**config.mk**
```make
export PLATFORM = ihp-sg13g2
export DESIGN_NAME = ps2_keys_ctl_flat
export DESIGN_NICKNAME = d
export VERILOG_FILES = /design/src/rtl/ps2_keys_ctl_if.sv /design/src/rtl/ps2_keys_ctl.sv /design/src/flat_wrapper.sv
export SDC_FILE = /design/constraint.sdc
export NUM_CORES = 1
export LEC_CHECK = 0
export BUFFER_PORTS_ARGS = -buffer_cell sg13g2_buf_2
export CAP_MARGIN = 25
export CELL_PAD_IN_SITES_DETAIL_PLACEMENT = 0
export CELL_PAD_IN_SITES_GLOBAL_PLACEMENT = 2
export CORE_ASPECT_RATIO = 1.2
export CORE_MARGIN = 20
export CORE_UTILIZATION = 45
export DETAILED_ROUTE_END_ITERATION = 10
export GPL_TIMING_DRIVEN = 0
export HOLD_SLACK_MARGIN = 0.15
export PLACE_DENSITY = 0.94
export SETUP_SLACK_MARGIN = 0.5
export SLEW_MARGIN = 5
export SYNTH_ARGS = -nofsm -noshare
export SYNTH_HDL_FRONTEND = slang
export SYNTH_SLANG_ARGS = --single-unit
```
**constraint.sdc**
```tcl
create_clock -name clk -period 1.7 [get_ports clk]
set_input_delay 0.255 -clock clk [delete_from_list [all_inputs] [get_ports clk]]
set_output_delay 0.255 -clock clk [all_outputs]
set_load 0.005 [all_outputs]
```
**src/rtl/ps2_keys_ctl_if.sv**
```systemverilog
// PS/2 key controller bus: raw keyboard pins in, decoded key levels and
// debug byte stream out. The slave side is the controller, the master side
// is whatever drives the pins and consumes the key levels.
interface ps2_keys_ctl_if;
  logic       ps2_clk;
  logic       ps2_data;
  logic       key_space;
  logic       key_left;
  logic       key_right;
  logic [7:0] rx_byte;
  logic       rx_valid;
  logic       rx_err;

  modport master (
    output ps2_clk,
    output ps2_data,
    input  key_space,
    input  key_left,
    input  key_right,
    input  rx_byte,
    input  rx_valid,
    input  rx_err
  );

  modport slave (
    input  ps2_clk,
    input  ps2_data,
    output key_space,
    output key_left,
    output key_right,
    output rx_byte,
    output rx_valid,
    output rx_err
  );
endinterface

```
**src/rtl/ps2_keys_ctl.sv**
```systemverilog
// PS/2 keyboard receiver and scan-code set 2 decoder.
// Raw pins are synchronized, the PS/2 clock is glitch filtered, frames are
// assembled on falling filtered-clock edges and make/break sequences are
// turned into held-key levels for space, left and right.
//
// state     | meaning
// ----------+-----------------------------------------------------------
// RX_IDLE   | waiting for a start bit (data=0 on a clock fall)
// RX_DATA   | shifting in 8 data bits, LSB first
// RX_PARITY | capturing the odd-parity bit
// RX_STOP   | checking stop bit and parity, emitting byte or error
module ps2_keys_ctl #(
  parameter int         FILTER_LEN  = 8,
  parameter int         TIMEOUT_CYC = 65_000,
  parameter logic [7:0] SC_SPACE    = 8'h29,
  parameter logic [7:0] SC_LEFT     = 8'h6B,
  parameter logic [7:0] SC_RIGHT    = 8'h74
) (
  input  logic           clk,
  input  logic           rst,
  ps2_keys_ctl_if.slave  bus
);

  localparam int FW = (FILTER_LEN > 1) ? $clog2(FILTER_LEN) : 1;
  localparam int TW = (TIMEOUT_CYC > 1) ? $clog2(TIMEOUT_CYC) : 1;
  localparam logic [FW-1:0] F_LAST  = FW'(FILTER_LEN - 1);
  localparam logic [TW-1:0] TO_LAST = TW'(TIMEOUT_CYC - 1);

  typedef enum logic [1:0] {
    RX_IDLE   = 2'd0,
    RX_DATA   = 2'd1,
    RX_PARITY = 2'd2,
    RX_STOP   = 2'd3
  } rx_state_t;

  logic [1:0]    clk_sync;
  logic [1:0]    data_sync;
  logic          filt;
  logic          filt_q;
  logic [FW-1:0] fcnt;
  logic          bit_ev;
  logic          bit_dat;

  rx_state_t     state;
  logic [2:0]    bit_cnt;
  logic [7:0]    sr;
  logic          par;
  logic [TW-1:0] to_cnt;
  logic [7:0]    rx_byte_q;
  logic          rx_valid_q;
  logic          rx_err_q;

  logic          brk;
  logic          ext;
  logic          key_space_q;
  logic          key_left_q;
  logic          key_right_q;

  // Two-flop synchronizers; both pins idle high so reset them to 1.
  always_ff @(posedge clk) begin
    if (rst) begin
      clk_sync  <= 2'b11;
      data_sync <= 2'b11;
    end else begin
      clk_sync  <= {clk_sync[0], bus.ps2_clk};
      data_sync <= {data_sync[0], bus.ps2_data};
    end
  end

  // Clock filter: follow the synced clock only after FILTER_LEN samples in a row disagree with it.
  always_ff @(posedge clk) begin
    if (rst) begin
      filt   <= 1'b1;
      filt_q <= 1'b1;
      fcnt   <= '0;
    end else begin
      filt_q <= filt;
      if (clk_sync[1] == filt) begin
        fcnt <= '0;
      end else if (fcnt == F_LAST) begin
        filt <= clk_sync[1];
        fcnt <= '0;
      end else begin
        fcnt <= fcnt + 1'b1;
      end
    end
  end

  // A bit is presented on every falling edge of the filtered clock.
  assign bit_ev  = filt_q & ~filt;
  assign bit_dat = data_sync[1];

  // Frame receiver with mid-frame inactivity timeout; strobes are registered.
  always_ff @(posedge clk) begin
    if (rst) begin
      state      <= RX_IDLE;
      bit_cnt    <= '0;
      sr         <= '0;
      par        <= 1'b0;
      to_cnt     <= '0;
      rx_byte_q  <= '0;
      rx_valid_q <= 1'b0;
      rx_err_q   <= 1'b0;
    end else begin
      rx_valid_q <= 1'b0;
      rx_err_q   <= 1'b0;

      if (state == RX_IDLE || bit_ev) begin
        to_cnt <= '0;
      end else begin
        to_cnt <= to_cnt + 1'b1;
      end

      // A bit event in the same cycle as the terminal count wins: it restarts the timer.
      if (state != RX_IDLE && !bit_ev && to_cnt == TO_LAST) begin
        state    <= RX_IDLE;
        rx_err_q <= 1'b1;
      end else if (bit_ev) begin
        case (state)
          RX_IDLE: begin
            if (!bit_dat) begin
              state   <= RX_DATA;
              bit_cnt <= '0;
            end
          end
          RX_DATA: begin
            sr <= {bit_dat, sr[7:1]};
            if (bit_cnt == 3'd7) begin
              state <= RX_PARITY;
            end else begin
              bit_cnt <= bit_cnt + 1'b1;
            end
          end
          RX_PARITY: begin
            par   <= bit_dat;
            state <= RX_STOP;
          end
          RX_STOP: begin
            if ((^{sr, par}) && bit_dat) begin
              rx_byte_q  <= sr;
              rx_valid_q <= 1'b1;
            end else begin
              rx_err_q <= 1'b1;
            end
            state <= RX_IDLE;
          end
          default: state <= RX_IDLE;
        endcase
      end
    end
  end

  // Make/break decoder: prefixes set flags, any other byte is a code that consumes them.
  always_ff @(posedge clk) begin
    if (rst) begin
      brk         <= 1'b0;
      ext         <= 1'b0;
      key_space_q <= 1'b0;
      key_left_q  <= 1'b0;
      key_right_q <= 1'b0;
    end else if (rx_valid_q) begin
      case (rx_byte_q)
        8'hE0: ext <= 1'b1;
        8'hF0: brk <= 1'b1;
        default: begin
          if (rx_byte_q == SC_SPACE) key_space_q <= !brk;
          if (rx_byte_q == SC_LEFT)  key_left_q  <= !brk;
          if (rx_byte_q == SC_RIGHT) key_right_q <= !brk;
          brk <= 1'b0;
          ext <= 1'b0;
        end
      endcase
    end
  end

  // The extended prefix is tracked but arrow and keypad codes are treated alike.
  logic unused_ext;
  assign unused_ext = ext;

  assign bus.rx_byte   = rx_byte_q;
  assign bus.rx_valid  = rx_valid_q;
  assign bus.rx_err    = rx_err_q;
  assign bus.key_space = key_space_q;
  assign bus.key_left  = key_left_q;
  assign bus.key_right = key_right_q;

endmodule

```
**src/flat_wrapper.sv**
```systemverilog
// flat-port wrapper written by rule: the top's interface ports become plain ports
module ps2_keys_ctl_flat 
#(
  parameter int         FILTER_LEN  = 8,
  parameter int         TIMEOUT_CYC = 65_000,
  parameter logic [7:0] SC_SPACE    = 8'h29,
  parameter logic [7:0] SC_LEFT     = 8'h6B,
  parameter logic [7:0] SC_RIGHT    = 8'h74
)
  (clk, rst, bus_ps2_clk, bus_ps2_data, bus_key_space, bus_key_left, bus_key_right, bus_rx_byte, bus_rx_valid, bus_rx_err);
  ps2_keys_ctl_if bus_i ();
  input  logic clk;
  input  logic rst;
  input wire logic [$bits(bus_i.ps2_clk)-1:0] bus_ps2_clk;
  input wire logic [$bits(bus_i.ps2_data)-1:0] bus_ps2_data;
  output wire logic [$bits(bus_i.key_space)-1:0] bus_key_space;
  output wire logic [$bits(bus_i.key_left)-1:0] bus_key_left;
  output wire logic [$bits(bus_i.key_right)-1:0] bus_key_right;
  output wire logic [$bits(bus_i.rx_byte)-1:0] bus_rx_byte;
  output wire logic [$bits(bus_i.rx_valid)-1:0] bus_rx_valid;
  output wire logic [$bits(bus_i.rx_err)-1:0] bus_rx_err;
  assign bus_i.ps2_clk = bus_ps2_clk;
  assign bus_i.ps2_data = bus_ps2_data;
  assign bus_key_space = bus_i.key_space;
  assign bus_key_left = bus_i.key_left;
  assign bus_key_right = bus_i.key_right;
  assign bus_rx_byte = bus_i.rx_byte;
  assign bus_rx_valid = bus_i.rx_valid;
  assign bus_rx_err = bus_i.rx_err;
  ps2_keys_ctl #(.FILTER_LEN(FILTER_LEN), .TIMEOUT_CYC(TIMEOUT_CYC), .SC_SPACE(SC_SPACE), .SC_LEFT(SC_LEFT), .SC_RIGHT(SC_RIGHT)) u_core (.clk(clk), .rst(rst), .bus(bus_i));
endmodule
```
# Yosys cells after proc, flatten, opt, wreduce, memory -nomap -nowiden
# Index checks and enable logic that the tools add are counted.
[op_classes] addsub=3 n_eq_ne=15 muxes=12 bitwise_logic=8 reduce_logical=25
[ops] op="$reduce_and 3->1" n=6
[ops] op="$add 16x1->16 const B" n=1
[ops] op="$eq 16x16->1 const B" n=1
[ops] op="$eq 8x7->1 const B" n=2
[ops] op="$eq 8x8->1 const B" n=2
[ops] op="$reduce_xor 9->1" n=1
[ops] op="$eq 8x6->1 const B" n=1
[ops] op="$pmux 2 s4" n=1
[ops] op="$not 1->1" n=7
[ops] op="$add 3x1->3 const B" n=2
[ops] op="$eq 3x3->1 const B" n=2
[ops] op="$mux 3" n=2
[ops] op="$pmux 3 s2" n=1
[ops] op="$reduce_or 2->1" n=3
[ops] op="$mux 1" n=5
[ops] op="$reduce_and 5->1" n=1
[ops] op="$eq 2x2->1 const B" n=2
[ops] op="$mux 2" n=2
[ops] op="$ne 2x2->1 const B" n=2
[ops] op="$reduce_and 2->1" n=2
[ops] op="$reduce_and 4->1" n=1
[ops] op="$reduce_bool 2->1" n=2
[ops] op="$reduce_or 4->1" n=1
[ops] op="$logic_and 1x1->1" n=3
[ops] op="other kinds (9)" n=10
[totals] regBits=53 in_bits=4 wordCells=80

# Depth between registers and ports, before layout
# Gate-level depths: netlist (run 1).
[depth] word_depth=7 depth_mapped=6 mapped_depth_nobuf=5

# Worst setup path before layout (run 1)
# Ideal clock, no wire load.
[synth_path] kind="register -> register" from="register u_core.sr[5]" to="register u_core.rx_byte_q[0], in the netlist u_core.bus.rx_byte[0]" setup_ns=0.118 arrival_time_ns=0.960 t_required_ns=1.582 path_slack_ns=0.622 path_stages_with_launch=7 path_buffers=1 period_less_slack_ns=1.078 path_cell_list="dfrbpq_1 xnor2_1 xnor2_1 xnor2_1 mux2_2 buf_8 mux2_1"
[synth_via] elab_chain_len=3
[synth_rtl] item="start: declaration" line_no="ps2_keys_ctl.sv:46" text="logic [7:0] sr;"
[synth_rtl] item="start signal: assignment" line_no="ps2_keys_ctl.sv:127" text="sr <= {bit_dat, sr[7:1]};"
[synth_rtl] item="$reduce_xor 9->1" line_no="ps2_keys_ctl.sv:139" text="if ((^{sr, par}) && bit_dat) begin"
[synth_rtl] item="$logic_and 1x1->1" line_no="ps2_keys_ctl.sv:139"
[synth_rtl] item="$reduce_and 4->1 (no line)"
[synth_rtl] item="end signal: assignment" line_no="ps2_keys_ctl.sv:140" text="rx_byte_q <= sr;"
[synth_rtl] item="end: declaration" line_no="ps2_keys_ctl.sv:49" text="logic [7:0] rx_byte_q;"
# No other way between the ends.
# A chain may end at the register's enable or synchronous reset.

# Worst setup path after layout (run 1)
[layout_path] from="register u_core.sr[5]" to="register u_core.rx_err_q, in the netlist u_core.bus.rx_err"
[layout_via] elab_chain_len=6
[layout_rtl] item="$reduce_xor 9->1" line_no="ps2_keys_ctl.sv:139"
[layout_rtl] item="$logic_and 1x1->1" line_no="ps2_keys_ctl.sv:139"
[layout_rtl] item="$mux 1" line_no="ps2_keys_ctl.sv:139"
[layout_rtl] item="$mux 1" line_no="ps2_keys_ctl.sv:119" text="case (state)"
[layout_rtl] item="$mux 1" line_no="ps2_keys_ctl.sv:118" text="end else if (bit_ev) begin"
[layout_rtl] item="$mux 1" line_no="ps2_keys_ctl.sv:115" text="if (state != RX_IDLE && !bit_ev && to_cnt == TO_LAST) begin"
[layout_rtl] item="end signal: assignment" line_no="ps2_keys_ctl.sv:106" text="rx_err_q <= 1'b0;"
[layout_rtl] item="end signal: assignment" line_no="ps2_keys_ctl.sv:117" text="rx_err_q <= 1'b1;"
[layout_rtl] item="end signal: assignment" line_no="ps2_keys_ctl.sv:143" text="rx_err_q <= 1'b1;"
[layout_rtl] item="end: declaration" line_no="ps2_keys_ctl.sv:51" text="logic rx_err_q;"
# No other way between the ends.

==> results.cfg, run 1 <==
[worst_setup_path]
slowest_delay_ns = 0.20
critPathLaunchType = flip-flop
crit_path_max_fanout = 2
end_kind = flip-flop
arrival_ns = 1.36
reg2reg_slack_ns = 0.46
worstSetupPathType = reg2reg
cp.required_ns = 1.82
crit_buf_inv = 5
slowest_stage = dfrbpq_2
crit_family = XOR/XNOR gates
cp_cell_sequence = xnor2_1, xnor2_1, xnor2_1, buf_1, buf_1, buf_1, buf_1, buf_2, xnor2_1, a21oi_1

[place]
hpwl_um = 5090
io_buffers = 15
pre_cts_ws_ns = 0.299
finalWeightedCongestion = 0.470

[route]
via_per_inst = 5.17
wire_per_inst_um = 19.2
antenna_left = 0
firstDrtPassIters = 4
drc = 0
vias = 1855
totalWireLength_um = 6900
first_iter_violations = 78

[synth]
synth_cell_types = 31
seq_area_frac_synth_pct = 55.7
netlist_instances = 255
synth.largest_area_cell = dfrbpq_1
ys_warn_count = 1
synthTopCellsByArea = dfrbpq_1 56%, xnor2_1 5.0%, mux2_1 4.3%
ys_ff_latch = 53
syn_area_sq_mm = 0.00466
synthDominantCellAreaShare_pct = 55.7
avgSynthCellArea_sq_um = 18.3
ys.flop_type = dfrbpq_1

[flow_run]
drv_cap = 0

[clock_tree]
cts_tree = built
h-tree-depth = 3
clkLatencyLatePin_ns = 0.24
cts_buffers = 9
ctsRootBufferMaster = buf_4
clkTransAtPathRegs_ns = 0.05
ctsHoldBuffers = 0
clkSinkCount = 53
clock_path_buffers = 2

[min_path]
hold_class = in2reg

[sta]
finalHoldViolCount = 0
finalCritPeriodShare_pct = 72.9
tns_ns = 0
worst_pin_slew_ns = 0.209
slew_viol_final = 0
maxSlewHeadroom_pct = 91.7
max_freq_mhz = 807
finalClockSkew_ns = 0.00531
fin_crit_ns = 1.24
rsz0062_at_grt = yes
drv_fanout = 0
setup_viol = 0
setup_ws_ns = 0.462

[run_status]
status = completed

[global_routing]
grt_pass1_vias = 1887
grt_overflow = 0
grt_max_degree = 9
antenna_found_initial = 0
grt_pass1_wl_um = 11300
grt_use_total_pct = 4.95

[cells_and_area]
multi_input_area_sq_mm = 0.00193
drive_gt1_share_pct = 12.8
syn_to_final_growth_pct = 19.6
nNetsFinal = 362
nFillCells = 557
final_util_pct = 56.8
seqCellArea_sq_mm = 0.00261
diodes = 0

[power]
share_comb_of_total_power_pct = 1.5
switching_power_uw = 288
power_frac_seq_pct = 77.2
p_leak_nw = 282
p_clk_share_pct = 21.3
p_sw_share_pct = 13.3
internal_power_mw = 1.88
pwr_density_cell_mw_per_mm2 = 388
total_power_mw = 2.17
vdd_drop_max_v = 0.00331

[floorplanning]
die-area_sq_mm = 0.0201
ios = 17
n_tap_cell = 0
start_util_pct = 47.5
coreArea_sq_mm = 0.00981
die_w_um = 133
num_rows = 28
chipHeight_um = 151
## final timing paths
path | start | end | cells past startpoint
max | u_core.sr[5]$_SDFFE_PP0P_ | u_core.bus.rx_err$_SDFF_PP0_ | 10
min | bus_ps2_clk | u_core.clk_sync[0]$_SDFF_PP1_ | 2
max reg2reg | u_core.sr[5]$_SDFFE_PP0P_ | u_core.bus.rx_err$_SDFF_PP0_ | 10
min reg2reg | u_core.data_sync[0]$_SDFF_PP1_ | u_core.data_sync[1]$_SDFF_PP1_ | 1
## stage by stage
stage | hold slack (ns) | std cells | area (sq um)
3_3_place_gp | 0.272 | 322 | 5170
6_report | 0.178 | 359 | 5570
4_1_cts | 0.166 | 354 | 5520
2_1_floorplan | 0.266 | 307 | 5040
3_5_place_dp | 0.279 | 331 | 5240
5_1_grt | 0.161 | 359 | 5570
## final cells by class
class | instances | share of cell area, %
timing repair buffer | 40 | 6.64
sequential | 53 | 46.8
tie | 53 | 6.90
buffer | 10 | 1.66
inverter | 7 | 0.684
clock buffer | 9 | 2.34
multi-input combinational | 184 | 34.7
clock inverter | 3 | 0.293
## state kept, by name, summed over array words and instances, names as in the netlist
signal and flops:
u_core.filt 1, u_core.state 2, u_core.bus.key_left 1, u_core.data_sync 2, u_core.sr 8, u_core.bus.key_right 1, u_core.bit_cnt 3, u_core.bus.rx_byte 8
u_core.to_cnt 16, u_core.brk 1, u_core.fcnt 3, u_core.bus.rx_err 1, u_core.filt_q 1, u_core.bus.key_space 1, u_core.par 1, u_core.clk_sync 2
u_core.bus.rx_valid 1
## power groups by stage
| stage | clock [mW] | combinational, mW | sequential (mW) |
|---|---|---|---|
| finish | 0.461 | 0.0328 | 1.67 |
| global route | 0.520 | 0.0391 | 1.67 |
| CTS | 0.482 | 0.0318 | 1.67 |
| detailed placement | 0 | 0.0317 | 1.69 |
| global placement | 0 | 0.0295 | 1.69 |
| floorplan | 0 | 0.0229 | 1.69 |
## placed cells by master (no fill, tap or decap), drive strengths merged, types with 6 or more instances in the layout
cell,n
buf,59
tiehi,53
dfrbpq,53
nor2,29
nor2b,23
nand2,17
xnor2,16
o21ai,14
a21oi,14
mux2,12
nand3,10
inv,10
xor2,10
nand4,7
nor3,6
or2,6
## worst register-to-register path: stages, from the launching register on
cell and delay, ns:
dfrbpq_2 0.20, xnor2_1 0.10, xnor2_1 0.12, xnor2_1 0.16
buf_1 0.11, buf_1 0.06, buf_1 0.06, buf_1 0.06
buf_2 0.07, xnor2_1 0.09, a21oi_1 0.09
## synth_stat cells (10+ instances only)
master and number:
nor2b_1 22, nand2_1 17, nand3_1 10, a21oi_1 14, o21ai_1 14, xnor2_1 16
mux2_1 11, nor2_1 27, dfrbpq_1 53, xor2_1 10
## layer usage
metal   part of all wire, %  track usage (%)  up-vias  routed length [um]
Metal4                  1.1                0        0                  78
Metal1                    -                -     1059                   -
Metal5                    0                0        -                   0
Metal2                   59             13.8      777                4090
Metal3                   40             6.80       19                2730
## cell families (layout without fill, tap and decap cells)
logic type	after synthesis	count (layout)	synth area share, %
simple gates	116	116	22.5
flops	53	53	55.7
compound gates	30	30	6.03
xor+xnor	26	26	8.10
buf+inv	17	69	2.80
mux	12	12	4.71
other cells	1	53	0.156
## repair_timing
action / 4_1_cts / 5_1_grt
endpoints found under the setup margin: 12 / 20
setup buffers: 11 / 5
pin swaps: 5 / 9
cloned: 0 / 0
resized for setup: 9 / 6
Power figures use the tool's default switching activity.
==> run 2, diff against run 1 <==
Settings changed: ABC_AREA set to 1, CORE_UTILIZATION 45 to 40, PLACE_DENSITY 0.94 to 0.89.
Clock period 1.7 ns to 1.2 ns, I/O delays scaled along.
==> results.cfg, run 2 <==
[run_status]
status = finished with violations
violations = negative setup slack

[global_routing]
grt_pass1_wl_um = 14100
antenna_found_initial = 0
grt_use_total_pct = 5.76
grt_pass1_vias = 2349
grt_overflow = 0
grt_max_degree = 9

[power]
internal_power_mw = 2.72
power_frac_seq_pct = 75.3
p_sw_share_pct = 13.7
p_clk_share_pct = 22.3
share_comb_of_total_power_pct = 2.4
switching_power_uw = 432
total_power_mw = 3.15
vdd_drop_max_v = 0.00612
p_leak_nw = 303
pwr_density_cell_mw_per_mm2 = 450

[place]
post_dp_cell_area_sq_mm = 0.00538
io_buffers = 16
hpwl_um = 5730
finalWeightedCongestion = 0.472

[sta]
drv_fanout = 0
max_freq_mhz = 809
finalClockSkew_ns = 0.00661
finalCritPeriodShare_pct = 103
setup_viol = 11
setup_ws_ns = -0.0354
fin_crit_ns = 1.24
maxSlewHeadroom_pct = 93.6
worst_pin_slew_ns = 0.161
tns_ns = -0.175
slew_viol_final = 0
finalHoldViolCount = 0
rsz0062_at_grt = yes

[min_path]
holdPathEnd = u_core.bit_cnt[1]$_SDFFE_PP0P_
hold_class = in2reg
hp-start = rst
hold_path_depth = 2

[clock_tree]
cts_tree = built
h-tree-depth = 3
ctsRootBufferMaster = buf_4
clkSinkCount = 53
clkLatencyLatePin_ns = 0.24
clock_path_buffers = 2
ctsHoldBuffers = 3
clkTransAtPathRegs_ns = 0.05
cts_buffers = 9

[worst_setup_path]
reg2reg_to = u_core.bus.rx_byte[0]$_SDFFE_PP0P_
cp_common_cell = nand2_2
worstSetupPathType = reg2reg
reg2regPathDepth = 13
cp_cell_sequence = xor2_1, nand2_1, nand2_1, nand2b_1, nand2_2, nand2_2, nand2_2, buf_8, nand3_1, buf_2, buf_8, nand2b_1, nor2b_2
slowest_delay_ns = 0.21
cp.required_ns = 1.32
slowest_stage = dfrbpq_2
crit_path_max_fanout = 8
critPathLaunchType = flip-flop
arrival_ns = 1.35
reg2reg_slack_ns = -0.04
end_kind = flip-flop
regToRegStartpoint = u_core.sr[2]$_SDFFE_PP0P_

[flow_run]
drv_cap = 0

[synth]
ys_ff_latch = 53
yosys-top-cells-count = 53 x dfrbpq_1, 45 x inv_1, 40 x nand2_1, 30 x nor2_1, 25 x a21oi_1
syn_area_sq_mm = 0.00462
seq_area_frac_synth_pct = 56.2
ys.flop_type = dfrbpq_1
synthTopCellsByArea = dfrbpq_1 56%, nand2_1 6.3%, inv_1 5.3%
synth.largest_area_cell = dfrbpq_1
ys_warn_count = 1
synth_cell_types = 24
synth.most_common_cell = dfrbpq_1
netlist_instances = 296
synthDominantCellAreaShare_pct = 56.2
avgSynthCellArea_sq_um = 15.6

[floorplanning]
die-area_sq_mm = 0.0218
chipHeight_um = 158
num_rows = 30
die_w_um = 138
ios = 17
coreArea_sq_mm = 0.0111
n_tap_cell = 0
start_util_pct = 41.6

[route]
drc = 0
wire_per_inst_um = 19.2
first_iter_violations = 120
via_per_inst = 5.15
vias = 2406
firstDrtPassIters = 4
totalWireLength_um = 8960
antenna_left = 0

[cells_and_area]
syn_to_final_growth_pct = 51.4
fin_area_sq_mm = 0.00699
drive_gt1_share_pct = 37.7
layout_commonest_cell = tiehi
final_cell_mix = 53 x tiehi, 49 x buf_1, 37 x inv_1
nFillCells = 586
nNetsFinal = 466
diodes = 0
largest_reg_flops = 16
regMostFlops = u_core.to_cnt
[run 2: how the worst max path moves through the flow]
| stage | from | end | depth (start not counted) |
|---|---|---|---|
| final | u_core.sr[2]$_SDFFE_PP0P_ | u_core.bus.rx_byte[0]$_SDFFE_PP0P_ | 13 |
| after global placement | u_core.to_cnt[0]$_SDFF_PP0_ | u_core.to_cnt[13]$_SDFF_PP0_ | 8 |
| after detailed placement | u_core.sr[4]$_SDFFE_PP0P_ | u_core.bus.rx_byte[0]$_SDFFE_PP0P_ | 11 |
| after CTS | u_core.to_cnt[1]$_SDFF_PP0_ | u_core.to_cnt[13]$_SDFF_PP0_ | 9 |
| after global routing | u_core.sr[5]$_SDFFE_PP0P_ | u_core.bus.rx_byte[0]$_SDFFE_PP0P_ | 13 |
| after floorplan | u_core.to_cnt[0]$_SDFF_PP0_ | u_core.to_cnt[15]$_SDFF_PP0_ | 7 |
[run 2: power groups by stage]
stage	logic, mW	registers, mW	clock network, mW
6_report	0.0748	2.37	0.703
5_1_grt	0.0838	2.36	0.788
4_1_cts	0.0699	2.37	0.728
3_5_place_dp	0.0544	2.40	0
3_3_place_gp	0.0495	2.40	0
2_1_floorplan	0.0371	2.40	0
[run 2: routing by layer]
layer   GRT usage (%)  up-vias  routed length, um
Metal2           17.3     1043               5580
Metal5              0        -                  0
Metal3           7.28       62               3080
Metal1              -     1301                  -
Metal4              0        0                299
[run 2: layout make-up]
| cell class | count | area [sq um] | share of cell area (%) |
|---|---|---|---|
| plain buffers | 7 | 127 | 1.82 |
| clock buffers | 13 | 160 | 2.28 |
| clock inverters | 3 | 16.3 | 0.233 |
| inverters | 45 | 283 | 4.05 |
| multi-input cells | 190 | 2050 | 29.3 |
| flip-flops and latches | 53 | 2630 | 37.7 |
| tie cells | 53 | 385 | 5.50 |
| repair buffers | 103 | 1340 | 19.1 |
[run 2: kinds of logic after synthesis]
group           Yosys count  share of synthesized area (%)
compound gates           40                           7.85
xor+xnor                  9                           2.83
buf+inv                  52                           6.44
flops                    53                           56.2
other cells               1                          0.157
simple gates            141                           26.5
[run 2: repair_timing]
item,in CTS,in global routing
endpoints found under the setup margin,60,60
gates cloned,0,0
pin swaps,32,26
endpoints found under the hold margin,5,1
setup buffers,62,13
resized for setup,92,43
[run 2: critical path, delay by kind of cell (launching register included)]
kind / cells / cell delay [ns]
XOR/XNOR: 1 / 0.11
buffers and inverters: 3 / 0.26
flip-flops: 1 / 0.21
AND/OR/NAND/NOR: 9 / 0.54
[run 2: through the flow]
step           worst slack (ns)  hold slack (ns)  utilization, %  cells
6_report                -0.0354            0.128            63.0    467
4_1_cts                 -0.0269            0.121            59.9    454
5_1_grt                  -0.193            0.120            63.0    467
2_1_floorplan            0.0741            0.236               -    348
3_5_place_dp             -0.214            0.257            48.5    373
3_3_place_gp             -0.121            0.254            47.9    364
==> run 3, diff against run 2 <==
Settings changed: CELL_PAD_IN_SITES_DETAIL_PLACEMENT 0 to not set, CELL_PAD_IN_SITES_GLOBAL_PLACEMENT 2 to not set, CORE_UTILIZATION 40 to 59, PLACE_DENSITY 0.89 to 0.88.
==> results.cfg, run 3 (synthesis results as in run 2) <==
[power]
vdd_drop_max_v = 0.00674
p_leak_nw = 99.9
pwr_density_cell_mw_per_mm2 = 462
total_power_mw = 3.25

[sta]
tns_ns = -5.74
worst_pin_slew_ns = 0.274
max_freq_mhz = 624
holdWs_ns = 0.280
slew_viol_final = 0
finalClockSkew_ns = 0.0154
setup_viol = 25
fin_crit_ns = 1.60
rsz0062_at_grt = yes
drv_fanout = 0
maxSlewHeadroom_pct = 89.1
finalHoldViolCount = 0
finalCritPeriodShare_pct = 134
setup_ws_ns = -0.402

[route]
vias = 3222
via_per_inst = 6.83
antenna_left = 0
first_iter_violations = 398
wire_per_inst_um = 35.6
drc = 0
totalWireLength_um = 16800
firstDrtPassIters = 4

[global_routing]
grt_pass1_wl_um = 17400
grt_overflow = 0
grt_pass1_vias = 2596
grt_use_total_pct = 9.49
grt_max_degree = 9
antenna_found_initial = 0

[floorplanning]
die-area_sq_mm = 0.0165
ios = 17
start_util_pct = 63.5
die_w_um = 121
coreArea_sq_mm = 0.00727
n_tap_cell = 0
chipHeight_um = 137
num_rows = 24

[clock_tree]
clkTransAtPathRegs_ns = 0.06
clock_path_buffers = 2
clkSinkCount = 53
h-tree-depth = 3
ctsRootBufferMaster = buf_4
cts_buffers = 9
clkLatencyLatePin_ns = 0.26
cts_tree = built

[worst_setup_path]
reg2regPathDepth = 10
worstSetupPathType = reg2reg
critPathLaunchType = flip-flop
reg2reg_slack_ns = -0.40
end_kind = flip-flop
arrival_ns = 1.75
reg2reg_to = u_core.bus.rx_byte[5]$_SDFFE_PP0P_
regToRegStartpoint = u_core.sr[5]$_SDFFE_PP0P_
cp.required_ns = 1.34
crit_path_max_fanout = 7

[cells_and_area]
largest_reg_flops = 16
regMostFlops = u_core.to_cnt
fin_cells = 472
drive_gt1_share_pct = 37.7
diodes = 0
final_cell_mix = 53 x buf_1, 53 x tiehi, 36 x inv_1
nNetsFinal = 471
fin_area_sq_mm = 0.00703
syn_to_final_growth_pct = 52.2

[place]
dp_cells = 373
finalWeightedCongestion = 0.453
post_dp_cell_area_sq_mm = 0.00538
io_buffers = 16
hpwl_um = 5980

[run_status]
status = finished with violations
violations = negative setup slack

[min_path]
hp-start = rst
holdPathEnd = u_core.bus.key_left$_SDFFE_PP0P_
hold_class = in2reg
hold_path_depth = 5

[flow_run]
drv_cap = 0
[run 3: what timing repair did]
| item | CTS | global route |
|---|---|---|
| endpoints found under the setup margin | 62 | 65 |
| hold buffers | 4 | 0 |
| endpoints found under the hold margin | 6 | 0 |
| pin swaps | 29 | 32 |
| gates resized for setup | 75 | 64 |
| setup buffers | 52 | 27 |
[run 3: where the power goes]
part,internal (mW),switching [mW],total [mW]
clock,0.323,0.470,0.793
sequential,2.36,0.00315,2.36
combinational,0.0273,0.0651,0.0925
total,2.71,0.538,3.25
[run 3: per-layer routing]
layer	vias to the layer above	global-route usage [%]	wire length, um
Metal5	-	0	87
Metal4	14	2.07	3690
Metal3	402	11.4	5320
Metal2	1511	26.3	7700
Metal1	1295	-	-
[run 3: through the flow]
step | util [%] | setup WS (ns)
floorplan | - | 0.0741
global placement | 73.1 | -0.0481
detailed placement | 74.0 | -0.203
CTS | 88.4 | -0.0492
global route | 96.7 | -0.391
finish | 96.7 | -0.402
[run 3: layout make-up]
class                   count  area, sq um
inverters                  45          292
flip-flops and latches     53         2630
fillers                    90          240
tie cells                  53          385
repair buffers            108         1360
clock inverters             3         16.3
clock buffers              13          160
multi-input cells         190         2070
plain buffers               7          127
[run 3: worst max-delay path by stage]
stage / startpoint / endpoint / slack (ns) / cells after the start
floorplan: u_core.to_cnt[0]$_SDFF_PP0_ / u_core.to_cnt[15]$_SDFF_PP0_ / 0.07 / 7
global route: u_core.to_cnt[2]$_SDFF_PP0_ / u_core.to_cnt[15]$_SDFF_PP0_ / -0.39 / 7
finish: u_core.sr[5]$_SDFFE_PP0P_ / u_core.bus.rx_byte[5]$_SDFFE_PP0P_ / -0.40 / 10
global placement: u_core.to_cnt[0]$_SDFF_PP0_ / u_core.to_cnt[13]$_SDFF_PP0_ / -0.05 / 8
detailed placement: u_core.sr[1]$_SDFFE_PP0P_ / u_core.bus.rx_byte[0]$_SDFFE_PP0P_ / -0.20 / 13
CTS: u_core.to_cnt[1]$_SDFF_PP0_ / u_core.to_cnt[15]$_SDFF_PP0_ / -0.05 / 7
[run 3: critical path, cell delays in order (launching register included)]
cell	delay, ns
dfrbpq_2	0.22
xor2_1	0.14
nand2_1	0.13
nand3_1	0.14
nand3_1	0.16
nand2_2	0.09
buf_8	0.08
buf_1	0.16
nand4_1	0.22
nand2_1	0.11
nor2b_2	0.04
